**src/rtl/cpu_ctrl_pkg.sv**
```systemverilog
// Shared encodings for the hardwired control unit: opcodes, FSM states,
// instruction classes and ALU selects.
package cpu_ctrl_pkg;

  localparam int unsigned OP_W = 5;

  localparam logic [OP_W-1:0] OP_LD   = 5'b00000;
  localparam logic [OP_W-1:0] OP_LDI  = 5'b00001;
  localparam logic [OP_W-1:0] OP_ST   = 5'b00010;
  localparam logic [OP_W-1:0] OP_ADD  = 5'b00011;
  localparam logic [OP_W-1:0] OP_SUB  = 5'b00100;
  localparam logic [OP_W-1:0] OP_AND  = 5'b01010;
  localparam logic [OP_W-1:0] OP_OR   = 5'b01011;
  localparam logic [OP_W-1:0] OP_ADDI = 5'b01100;
  localparam logic [OP_W-1:0] OP_ANDI = 5'b01101;
  localparam logic [OP_W-1:0] OP_ORI  = 5'b01110;
  localparam logic [OP_W-1:0] OP_NOP  = 5'b11010;
  localparam logic [OP_W-1:0] OP_HALT = 5'b11011;

  typedef enum logic [3:0] {
    RESET = 4'd0, T0 = 4'd1, T1 = 4'd2, T2 = 4'd3, T3 = 4'd4,
    T4 = 4'd5, T5 = 4'd6, T6 = 4'd7, T7 = 4'd8, HALT = 4'd9
  } state_e;

  typedef enum logic [2:0] {RALU, IMM, LDI, LD, ST, NOP, HLT} iclass_e;

  typedef enum logic [1:0] {ALU_ADD, ALU_SUB, ALU_AND, ALU_OR} alu_e;

endpackage

```
**src/rtl/ctrl_decode.sv**
```systemverilog
// Opcode to instruction-class and ALU-select mapping; unknown opcodes fall to NOP.
module ctrl_decode
  import cpu_ctrl_pkg::*;
#(
  parameter int unsigned OPW = 5
) (
  input  logic [OPW-1:0] op_i,
  output iclass_e        cls_o,
  output alu_e           alu_o
);

  always_comb begin
    cls_o = NOP;
    alu_o = ALU_ADD;
    case (op_i)
      OPW'(OP_LD):   cls_o = LD;
      OPW'(OP_LDI):  cls_o = LDI;
      OPW'(OP_ST):   cls_o = ST;
      OPW'(OP_ADD):  cls_o = RALU;
      OPW'(OP_SUB):  begin cls_o = RALU; alu_o = ALU_SUB; end
      OPW'(OP_AND):  begin cls_o = RALU; alu_o = ALU_AND; end
      OPW'(OP_OR):   begin cls_o = RALU; alu_o = ALU_OR;  end
      OPW'(OP_ADDI): cls_o = IMM;
      OPW'(OP_ANDI): begin cls_o = IMM;  alu_o = ALU_AND; end
      OPW'(OP_ORI):  begin cls_o = IMM;  alu_o = ALU_OR;  end
      OPW'(OP_HALT): cls_o = HLT;
      default:       cls_o = NOP;
    endcase
  end

endmodule

```
**src/rtl/control_unit.sv**
```systemverilog
// Hardwired Moore control unit for the single-bus datapath: fetch, decode and
// execute sequencing with one-hot strobes decoded from state and opcode.
module control_unit
  import cpu_ctrl_pkg::*;
#(
  parameter int unsigned OPW = 5
) (
  input  logic        clock,
  input  logic        clear,
  input  logic [31:0] ir,
  input  logic        stop,
  output logic        run,
  output logic        dp_clear,
  output logic        PCout, PCin, IncPC, MARin, MDRin, MDRout, MDMuxread,
  output logic        RAMread, RAMwrite, IRin, Yin, Zlowin, Zlowout, CSEout,
  output logic        Gra, Grb, Grc, Rin, Rout, BAout,
  output logic        ADD, SUB, AND, OR,
  output logic        HIin, LOin, HIout, LOout, Zhighin, Zhighout, InPortout,
  output logic        OutPortin, CONin, MUL, DIV, SHR, SHRA, SHL, ROR, ROL, NEG, NOT
);

  state_e         state_q;
  logic [OPW-1:0] op_q;
  logic [OPW-1:0] op_cur;
  iclass_e        cls;
  alu_e           alu;
  logic           unused_ir;

  // IR is valid from the T2 edge, so T3 decodes it live; later states use op_q.
  assign op_cur    = (state_q == T3) ? ir[31 -: OPW] : op_q;
  assign unused_ir = ^ir[31-OPW:0];

  ctrl_decode #(.OPW(OPW)) u_decode (
    .op_i  (op_cur),
    .cls_o (cls),
    .alu_o (alu)
  );

  always_ff @(posedge clock) begin
    if (clear) begin
      state_q <= RESET;
      op_q    <= '0;
    end else begin
      unique case (state_q)
        RESET: state_q <= T0;
        T0:    state_q <= T1;
        T1:    state_q <= T2;
        T2:    state_q <= T3;
        T3: begin
          op_q <= op_cur;
          case (cls)
            HLT:     state_q <= HALT;
            NOP:     state_q <= stop ? HALT : T0;
            default: state_q <= T4;
          endcase
        end
        T4:    state_q <= T5;
        T5:    state_q <= (cls == LD || cls == ST) ? T6 : (stop ? HALT : T0);
        T6:    state_q <= T7;
        T7:    state_q <= stop ? HALT : T0;
        HALT:  state_q <= HALT;
        default: state_q <= RESET;
      endcase
    end
  end

  // Strobe decode; anything not set for a state stays low.
  always_comb begin
    {run, dp_clear, PCout, PCin, IncPC, MARin, MDRin, MDRout, MDMuxread,
     RAMread, RAMwrite, IRin, Yin, Zlowin, Zlowout, CSEout, Gra, Grb, Grc,
     Rin, Rout, BAout, ADD, SUB, AND, OR} = '0;
    run = (state_q >= T0) && (state_q <= T7);
    case (state_q)
      RESET: dp_clear = 1'b1;
      T0: begin PCout = 1'b1; MARin = 1'b1; IncPC = 1'b1; Zlowin = 1'b1; end
      T1: begin
        Zlowout = 1'b1; PCin = 1'b1; MDMuxread = 1'b1; RAMread = 1'b1; MDRin = 1'b1;
      end
      T2: begin MDRout = 1'b1; IRin = 1'b1; end
      T3: begin
        if (cls == RALU || cls == IMM) begin
          Grb = 1'b1; Rout = 1'b1; Yin = 1'b1;
        end else if (cls == LDI || cls == LD || cls == ST) begin
          Grb = 1'b1; BAout = 1'b1; Yin = 1'b1;
        end
      end
      T4: begin
        if (cls == RALU) begin
          Grc = 1'b1; Rout = 1'b1;
        end else begin
          CSEout = 1'b1;
        end
        {ADD, SUB, AND, OR} = 4'b1000 >> alu;
        Zlowin = 1'b1;
      end
      T5: begin
        Zlowout = 1'b1;
        if (cls == LD || cls == ST) MARin = 1'b1;
        else begin Gra = 1'b1; Rin = 1'b1; end
      end
      T6: begin
        MDRin = 1'b1;
        if (cls == ST) begin Gra = 1'b1; Rout = 1'b1; end
        else begin MDMuxread = 1'b1; RAMread = 1'b1; end
      end
      T7: begin
        if (cls == ST) RAMwrite = 1'b1;
        else begin MDRout = 1'b1; Gra = 1'b1; Rin = 1'b1; end
      end
      default: ;
    endcase
  end

  assign {HIin, LOin, HIout, LOout, Zhighin, Zhighout, InPortout, OutPortin,
          CONin, MUL, DIV, SHR, SHRA, SHL, ROR, ROL, NEG, NOT} = '0;

endmodule

```
**config.mk**
```make
export PLATFORM = asap7
export DESIGN_NAME = control_unit
export DESIGN_NICKNAME = d
export VERILOG_FILES = /design/src/rtl/cpu_ctrl_pkg.sv /design/src/rtl/ctrl_decode.sv /design/src/rtl/control_unit.sv
export SDC_FILE = /design/constraint.sdc
export NUM_CORES = 1
export LEC_CHECK = 0
export ABC_CLOCK_PERIOD_IN_PS = 450
export BUFFER_PORTS_ARGS = -buffer_cell BUFx2_ASAP7_75t_R
export CAP_MARGIN = 10
export CORE_MARGIN = 1
export CORE_UTILIZATION = 30
export CORNER = TC
export CTS_BUF_LIST = BUFx2_ASAP7_75t_R
export DETAILED_ROUTE_END_ITERATION = 16
export PLACE_DENSITY_LB_ADDON = 0.1
export SLEW_MARGIN = 5
export SYNTH_ARGS = -nofsm -noshare
export SYNTH_HDL_FRONTEND = slang
export SYNTH_SLANG_ARGS = --single-unit
export TNS_END_PERCENT = 5
```
**constraint.sdc**
```tcl
# times in ps, capacitances in fF
create_clock -name clock -period 450 [get_ports clock]
set_input_delay 90 -clock clock [delete_from_list [all_inputs] [get_ports clock]]
set_output_delay 90 -clock clock [all_outputs]
set_load 0.5 [all_outputs]
```
After elaboration in Yosys (flattened, before gate mapping):

Cells that the tools add are included.
Widths: inputs -> output; s select.

* output and inout bits: 44
* register bits: 9

* shifts and indexed selects: 1
* eq/ne operators: 25
* $lt $le $gt $ge: 2
* mux-type cells: 39
* reduce and logical (&&, ||, !) cells: 15

Operators by type and width (number)
* $pmux 4 s10: 1
* $mux 1: 26
* $eq 5x4->1 const B: 5
* $pmux 3 s6: 1
* $eq 4x3->1 const B: 4
* $eq 5x2->1 const B: 2
* $reduce_or 2->1: 5
* $eq 3x3->1 const B: 3
* $eq 4x2->1 const B: 2
* $eq 4x4->1 const B: 2
* $mux 4: 2
* $pmux 1 s2: 4
* $pmux 4 s2: 1
* $eq 3x2->1 const B: 2
* $pmux 1 s3: 2
* $pmux 2 s3: 1
* $eq 5x1->1 const B: 1
* $eq 5x3->1 const B: 1
* $eq 5x5->1 const B: 1
* $logic_not 5->1: 1
* $mux 5: 1
* $eq 4x1->1 const B: 1
* $ge 4x1->1 const B: 1
* $le 4x4->1 const B: 1
* 8 further kinds: 11

Logic depth before layout (Yosys ltp):

Gate-level depths: netlist of run 1.

* word-level depth: 11
* depth in mapped cells: 10
* gate-level depth less buffers: 7

Cells and area by module:

Synthesis of run 1 repeated with hierarchy kept, for this count alone.

* cell total of the unflattened synthesis: 160
* area, all modules: 17.146 um^2

By module, submodules not included
* control_unit: times used 1, sequential area each 2.624 um^2, area each 14.230 um^2, cells each 130
* ctrl_decode: times used 1, sequential area each 0.000 um^2, area each 2.916 um^2, cells each 30

Least setup slack after synthesis of run 1:

Ideal clock, no wire load.

* path type: reg2out
* start: reg state_q[1]
* end: out Gra
* arrival time: 308.9 ps
* cell stages (with the launch flop): 10
* slack: 51.1 ps
* buffers on the path: 2
* path through: DFFHQNx1 -> INVx2 -> OR3x1 -> BUFx6f -> AO21x1 -> BUFx2 -> AND4x2 -> OR4x1 -> NAND3x1 -> OA21x2

* longest elaborated chain between the ends: 9

RTL lines
* from (decl): RTL line control_unit.sv:22 `state_e state_q;`
* from (signal assigned): RTL line control_unit.sv:53 `NOP: state_q <= stop ? HALT : T0;`
* from (signal assigned): RTL line control_unit.sv:58 `T5: state_q <= (cls == LD || cls == ST) ? T6 : (stop ? HALT : T0);`
* from (signal assigned): RTL line control_unit.sv:60 `T7: state_q <= stop ? HALT : T0;`
* $eq 4x3->1: RTL line control_unit.sv:30 `assign op_cur = (state_q == T3) ? ir[31 -: OPW] : op_q;`
* $mux 5: RTL line control_unit.sv:30
* $eq 5x2->1, or another cell as far along: RTL line ctrl_decode.sv:15 `case (op_i)`
* $reduce_or 4->1 (no line) / $reduce_or 3->1 (equally long branches)
* $pmux 3 s6: RTL line ctrl_decode.sv:15
* $eq 3x2->1 / $eq 3x3->1 (equally long branches): RTL line control_unit.sv:98, control_unit.sv:103, control_unit.sv:107
* $logic_or 1x1->1: RTL line control_unit.sv:98 `if (cls == LD || cls == ST) MARin = 1'b1;`
* $mux 1: RTL line control_unit.sv:98
* $pmux 1 s3 (*): RTL line control_unit.sv:73 `case (state_q)`
* to (decl): RTL line control_unit.sv:16 `output logic Gra, Grb, Grc, Rin, Rout, BAout,`

Every way passes the cells marked *; elsewhere a longest branch is shown, timed or not.

Worst setup path after layout of run 1:

* start: reg state_q[3]
* end: out Rout

* longest elaborated chain between the ends: 9

RTL lines
* $eq 4x3->1: RTL line control_unit.sv:30, control_unit.sv:73
* $mux 5: RTL line control_unit.sv:30
* $eq 5x2->1, or another cell as far along: RTL line ctrl_decode.sv:15
* $reduce_or 4->1 (no line) / $reduce_or 3->1 (equally long branches)
* $pmux 3 s6: RTL line ctrl_decode.sv:15
* $eq 3x1->1 / $logic_not 3->1 (equally long branches): RTL line control_unit.sv:81, control_unit.sv:88
* $logic_or 1x1->1: RTL line control_unit.sv:81 `if (cls == RALU || cls == IMM) begin`
* $mux 1: RTL line control_unit.sv:81
* $pmux 1 s3 (*): RTL line control_unit.sv:73
* to (decl): RTL line control_unit.sv:16

Marked as above.

==> impl_metrics.ini, run 1 <==
[status]
status = complete, no violations

[clocking]
clock_latency_ps = 39
cts_tree = built
cts_buffers = 3
root_buffer = BUFx2
clockBufferDepth = 2
hold_buffers = 0
cts.sinks = 9
cts_max_level = 1
path_clk_slew_ps = 18

[hold_path]
min_path_type = in -> reg
hp-start = clear
hold_end = op_q[2]$_SDFFE_PP0P_
whs_path_depth = 2

[setup_path]
cp-start-kind = register
arrival_ps = 347
path_cells = NAND2x2 > OR3x2 > AO21x2 > BUFx3 > NOR2x1 > AO21x1 > AND3x2 > AO221x1 > BUFx2
crit_fanout = 6
endpoint_kind = output port
rr_worst_depth = 9
slowest_stage = DFFHQNx1
rrSetupSlack_ps = 125
critPathMaxStageDelay_ps = 68
crit_type = reg -> out
worstPathRequired_ps = 360
reg2reg_from = state_q[3]$_SDFF_PP0_
r2r_end = state_q[1]$_SDFF_PP0_

[layout]
final_core_util = 0.408
synthToLayoutAreaGrowth_pct = 29.1
layout_commonest_cell = BUFx2
finish.instance_area_um2 = 19.3
drive_gt1_frac = 0.474
nNetsFinal = 226
stdcell_count = 240
diodes = 0
layout_common_cells = BUFx2, TIELOx1, BUFx3

[floorplan]
initial_utilization = 0.316
die_w_um = 9.06
dieArea_um2 = 82.2
core_area_um2 = 47.4
die_h_um = 9.06
pin_count = 79
rows = 25

[grt]
gr-total-overflow = 0
grt_pass1_wl_um = 572
gr-usage-all-layers = 0.0563
grt_pass1_vias = 1280
grt_max_degree = 15

[run]
cap_viol_max_count = 0

[sta]
final-setup-viol-count = 0
timing.fmax_ghz = 2.29
rsz0062_at_grt = false
worst_pin_slew_ps = 46.1
fin_worst_skew_ps = 2.51
post-route-min-period_ps = 437
hold_violations = 0
final.period_utilization = 0.971
slew_headroom = 0.856
maxSlewViolCount = 0

[synth]
yosys_most_used_dff = DFFHQNx1
synth_area_leader_cell = DFFHQNx1
avgSynthCellArea_um2 = 0.103
synth_seq_area_share = 0.175
synth_area_leaders = DFFHQNx1, BUFx2, AND3x1
synth_cell_type_count = 28
async_reset_ff_frac = 0
synth_top_area_share = 0.175
synth_seq_cells = 9
syn_inst = 146
syn-cell-area_um2 = 15.0
yosysWarningCount = 1

[detailed_routing]
antenna_left = 0
drt_wl_total_um = 377
m4RoutedLength_um = 38
drtPass1Iterations = 3
drc = 0
viasPerCell = 5.62
first_iter_violations = 15
wl_per_cell_um = 1.57
m2_length_um = 133
top_layer_used = M5
num_vias = 1349
route.m3.wl_um = 180

[placed_design]
hpwl_um = 298
placedCellCount = 222
place_area_um2 = 17.7
gp_congestion = 0.504
io_buffers = 33

[power_and_ir_drop]
p_per_area_nw_per_um2 = 3950
power.total_mw = 0.0763
p_leak_nw = 20.1
vdd_drop_max_mv = 0.620
-- registers in the layout, summed over array words and instances (netlist names) --
signal / count
state_q: 4
op_q: 5
-- metal layers --
metal | up-vias | GRT usage
M7 | - | 0
M3 | 75 | 0.107
M2 | 690 | 0.114
M6 | 0 | 0
M1 | 553 | -
M5 | 0 | 0.0287
M4 | 31 | 0.0264
-- final cells by class --
| cell class | count | area, µm² |
|---|---|---|
| fillers | 282 | 28.1 |
| tie cells | 18 | 0.787 |
| flip-flops and latches | 9 | 2.64 |
| multi-input cells | 93 | 9.49 |
| inverters | 15 | 0.685 |
| repair buffers | 51 | 3.98 |
| clock buffers | 4 | 0.292 |
| well taps | 50 | 1.46 |
-- stage by stage --
| step | setup TNS, ps | hold slack (ps) | worst slack, ps |
|---|---|---|---|
| floorplan | 0 | 72.3 | 51.1 |
| global placement | 0 | 67.7 | 9.68 |
| detailed placement | 0 | 67.1 | 3.42 |
| CTS | -0.440 | 70.0 | -0.440 |
| global route | 0 | 68.2 | 0.569 |
| finish | 0 | 70.6 | 13.2 |
-- critical path, delay by kind of cell, from the launching register on --
kind | cells | cell delay [ps]
buf+inv | 2 | 45
compound gates | 3 | 82
simple gates | 4 | 111
flops | 1 | 68
-- logic make-up (layout without fill, tap and decap cells) --
| kind of cell | after synthesis | after routing | share of synthesized area |
|---|---|---|---|
| AO/OA/AOI/OAI | 35 | 35 | 0.248 |
| other | 1 | 18 | 0.00292 |
| flip-flops | 9 | 9 | 0.175 |
| XOR/XNOR | 3 | 3 | 0.0321 |
| AND/OR/NAND/NOR | 54 | 55 | 0.340 |
| buffers and inverters | 44 | 70 | 0.202 |
-- repair_timing --
item	4_1_cts	5_1_grt
gates resized for setup	5	2
gates cloned	0	1
setup buffers	6	7
setup endpoints to repair	9	2
pin swaps	2	5
-- how the worst max path moves through the flow --
stage                          startpoint   end  slack, ps
global route        state_q[3]$_SDFF_PP0_  Rout        0.6
detailed placement  state_q[0]$_SDFF_PP0_  Rout          3
finish              state_q[3]$_SDFF_PP0_  Rout         13
floorplan           state_q[1]$_SDFF_PP0_   Gra         51
global placement    state_q[0]$_SDFF_PP0_  Rout         10
CTS                 state_q[3]$_SDFF_PP0_  Rout       -0.4
-- power breakdown --
part | total (mW) | internal (mW) | switching [mW]
logic | 0.0330 | 0.0165 | 0.0166
registers | 0.0262 | 0.0252 | 0.000929
clock network | 0.0171 | 0.00897 | 0.00810
total | 0.0763 | 0.0507 | 0.0256
-- synth_stat cells, types with 2 or more instances --
cell,n
BUFx2,25
AND3x1,14
AO21x1,14
INVx1,14
AND2x2,11
DFFHQNx1,9
AND4x1,7
AOI21x1,7
NOR2x1,7
OA21x2,7
NAND2x1,4
AO221x1,3
BUFx6f,3
OA211x2,3
XNOR2x2,3
OR3x1,2
OR4x1,2
Note: power is estimated with default switching activity, not from simulation.
==> inputs of run 2 (changes only) <==
--- a/config.mk
+++ b/config.mk
@@ -17,5 +17,7 @@
 export SLEW_MARGIN = 5
 export SYNTH_ARGS = -nofsm -noshare
 export SYNTH_HDL_FRONTEND = slang
+export SYNTH_HIERARCHICAL = 1
+export SYNTH_MINIMUM_KEEP_SIZE = 0
 export SYNTH_SLANG_ARGS = --single-unit
 export TNS_END_PERCENT = 5
==> run 2 against run 1 <==
Sequential share of layout area is 2.0 points lower. Non-clock buffer count is 14 higher. Sequential cell count stayed put. Critical path depth is 5 higher. Power is 48% higher. Synthesized cell count is 9.6% higher. Synthesized area is 15% higher. Cell area is 16% higher. Largest cell class unchanged. The run now ends with negative setup slack unresolved. Hold slack better by 11 ps. Die area is 11% higher. Via count is 9.2% higher. Sequential power is 2% higher.
==> impl_metrics.ini, run 2 <==
[status]
status = complete, but fails checks
violations = negative setup slack

[synth]
synth_area_leader_cell = DFFHQNx1
avgSynthCellArea_um2 = 0.107
synth_common_cells = BUFx2, AND3x1, OA211x2
yosysWarningCount = 33
synth_seq_cells = 9
syn_inst = 160
synth_cell_type_count = 31
syn-cell-area_um2 = 17.1
synth_area_leaders = DFFHQNx1, BUFx2, AND3x1
async_reset_ff_frac = 0
yosys.cell_count.top_type = BUFx2
synth_seq_area_share = 0.153
yosys_most_used_dff = DFFHQNx1
synth_top_area_share = 0.153

[floorplan]
dieArea_um2 = 91.4
rows = 27
initial_utilization = 0.313
pin_count = 79
core_area_um2 = 54.7
die_h_um = 9.56
die_w_um = 9.56

[run]
cap_viol_max_count = 0

[detailed_routing]
wl_per_cell_um = 1.40
antenna_left = 0
drt_wl_total_um = 374
first_iter_violations = 28
drc = 0
num_vias = 1473
viasPerCell = 5.50
drtPass1Iterations = 2

[setup_path]
arrival_ps = 428
worstPathRequired_ps = 360
endpoint_kind = output port
crit_fanout = 8
crit_type = reg -> out
cp-start-kind = register

[clocking]
hold_buffers = 0
cts_tree = built
root_buffer = BUFx2
cts.sinks = 9
path_clk_slew_ps = 18
clockBufferDepth = 2
cts_buffers = 3
cts_max_level = 1
clock_latency_ps = 38

[power_and_ir_drop]
p_int_mw = 0.0706
p_switching_mw = 0.0420
p_per_area_nw_per_um2 = 5000
vdd_drop_max_mv = 0.827
p_comb_frac = 0.612
power.total_mw = 0.113
p_leak_nw = 25.2
netSwitchingFraction = 0.373
p_clk_frac = 0.151
seq_power_share = 0.238

[layout]
stdcell_count = 268
final_core_util = 0.411
diodes = 0
finish.instance_area_um2 = 22.5
drive_gt1_frac = 0.579
layout_commonest_cell = BUFx3
largest_reg_flops = 5
nNetsFinal = 250
top_regs = op_q: 5 flops, state_q: 4 flops
layout_common_cells = BUFx3, BUFx2, TIELOx1
top_register = op_q
synthToLayoutAreaGrowth_pct = 31.3

[placed_design]
gp_congestion = 0.515
io_buffers = 33
place_area_um2 = 21.5
placedCellCount = 260
hpwl_um = 314

[grt]
grtUsagem3 = 0.0969
grt_pass1_vias = 1483
busiest_layer = M2
gr-usage-all-layers = 0.0509
gr-total-overflow = 0
grt_util_m4 = 0.0156
grt_max_degree = 13
grt_use_m2 = 0.108
grt_pass1_wl_um = 610

[sta]
worst_pin_slew_ps = 46.0
layout_setup_ws_ps = -68.4
rsz0062_at_grt = true
fin_worst_skew_ps = 2.24
slew_headroom = 0.856
hold_violations = 0
final.period_utilization = 1.15
post-route-min-period_ps = 518
maxSlewViolCount = 0
final-setup-viol-count = 17
timing.fmax_ghz = 1.93

[hold_path]
min_path_type = reg -> reg
[run 2: worst max-delay path, cell delays in order, from the launching register on]
cell	delay (ps)
DFFHQNx1	63
NAND2x2	12
OR3x1	34
BUFx6f	25
OA21x2	34
BUFx6f	23
AND2x4	17
OA211x2	31
AOI21x1	24
BUFx3	30
INVx1	12
OR3x1	32
NAND2x1	12
AO21x1	18
BUFx2	17
[run 2: area by class of cell]
cell class              count  area [µm²]
fillers                   316        32.2
multi-input cells         103        11.0
repair buffers             65        5.48
flip-flops and latches      9        2.62
well taps                  54        1.57
tie cells                  18       0.787
inverters                  15       0.744
clock buffers               4       0.292
[run 2: repair_timing]
action                                 CTS  global route
setup buffers                            3             0
gates cloned                             1             0
resized for setup                       11             3
endpoints found under the hold margin    0             0
pin swaps                               15             5
setup endpoints to repair               17            17
[run 2: metal layers]
layer	up-vias	share of wire	wire, µm
M6	0	0	0
M4	30	0.083	31
M2	759	0.38	143
M3	78	0.45	170
M5	0	0.078	29
M1	606	-	-
M7	-	0	0
[run 2: stage by stage]
stage	setup TNS [ps]	hold slack, ps	setup slack, ps
2_1_floorplan	-179	79.5	-45.1
3_3_place_gp	-197	81.0	-36.7
3_5_place_dp	-223	81.1	-41.3
4_1_cts	-787	81.2	-77.9
5_1_grt	-971	82.7	-84.5
6_report	-718	81.1	-68.4
[run 2: power groups by stage]
stage | Combinational, mW | Clock, mW | Sequential (mW)
after floorplan | 0.0546 | 0 | 0.0276
after global placement | 0.0669 | 0 | 0.0275
after detailed placement | 0.0672 | 0 | 0.0275
after CTS | 0.0691 | 0.0172 | 0.0268
after global routing | 0.0723 | 0.0182 | 0.0268
final | 0.0689 | 0.0170 | 0.0268
[run 2: cell families after synthesis]
family | count (synthesis) | synth area share
simple gates | 63 | 0.347
compound gates | 34 | 0.225
flops | 9 | 0.153
other cells | 1 | 0.00255
buf+inv | 47 | 0.214
xor+xnor | 6 | 0.0578
[run 2: worst paths after layout]
| path | start | cells after the start | slack [ps] | end |
|---|---|---|---|---|
| worst max-delay path | state_q[0]$_SDFF_PP0_ | 14 | -68 | MARin |
| worst min-delay path | op_q[3]$_SDFFE_PP0P_ | 2 | 81 | op_q[3]$_SDFFE_PP0P_ |
| worst max register to register | state_q[0]$_SDFF_PP0_ | 14 | 43 | state_q[2]$_SDFF_PP0_ |
| worst min register to register | op_q[3]$_SDFFE_PP0P_ | 2 | 81 | op_q[3]$_SDFFE_PP0P_ |
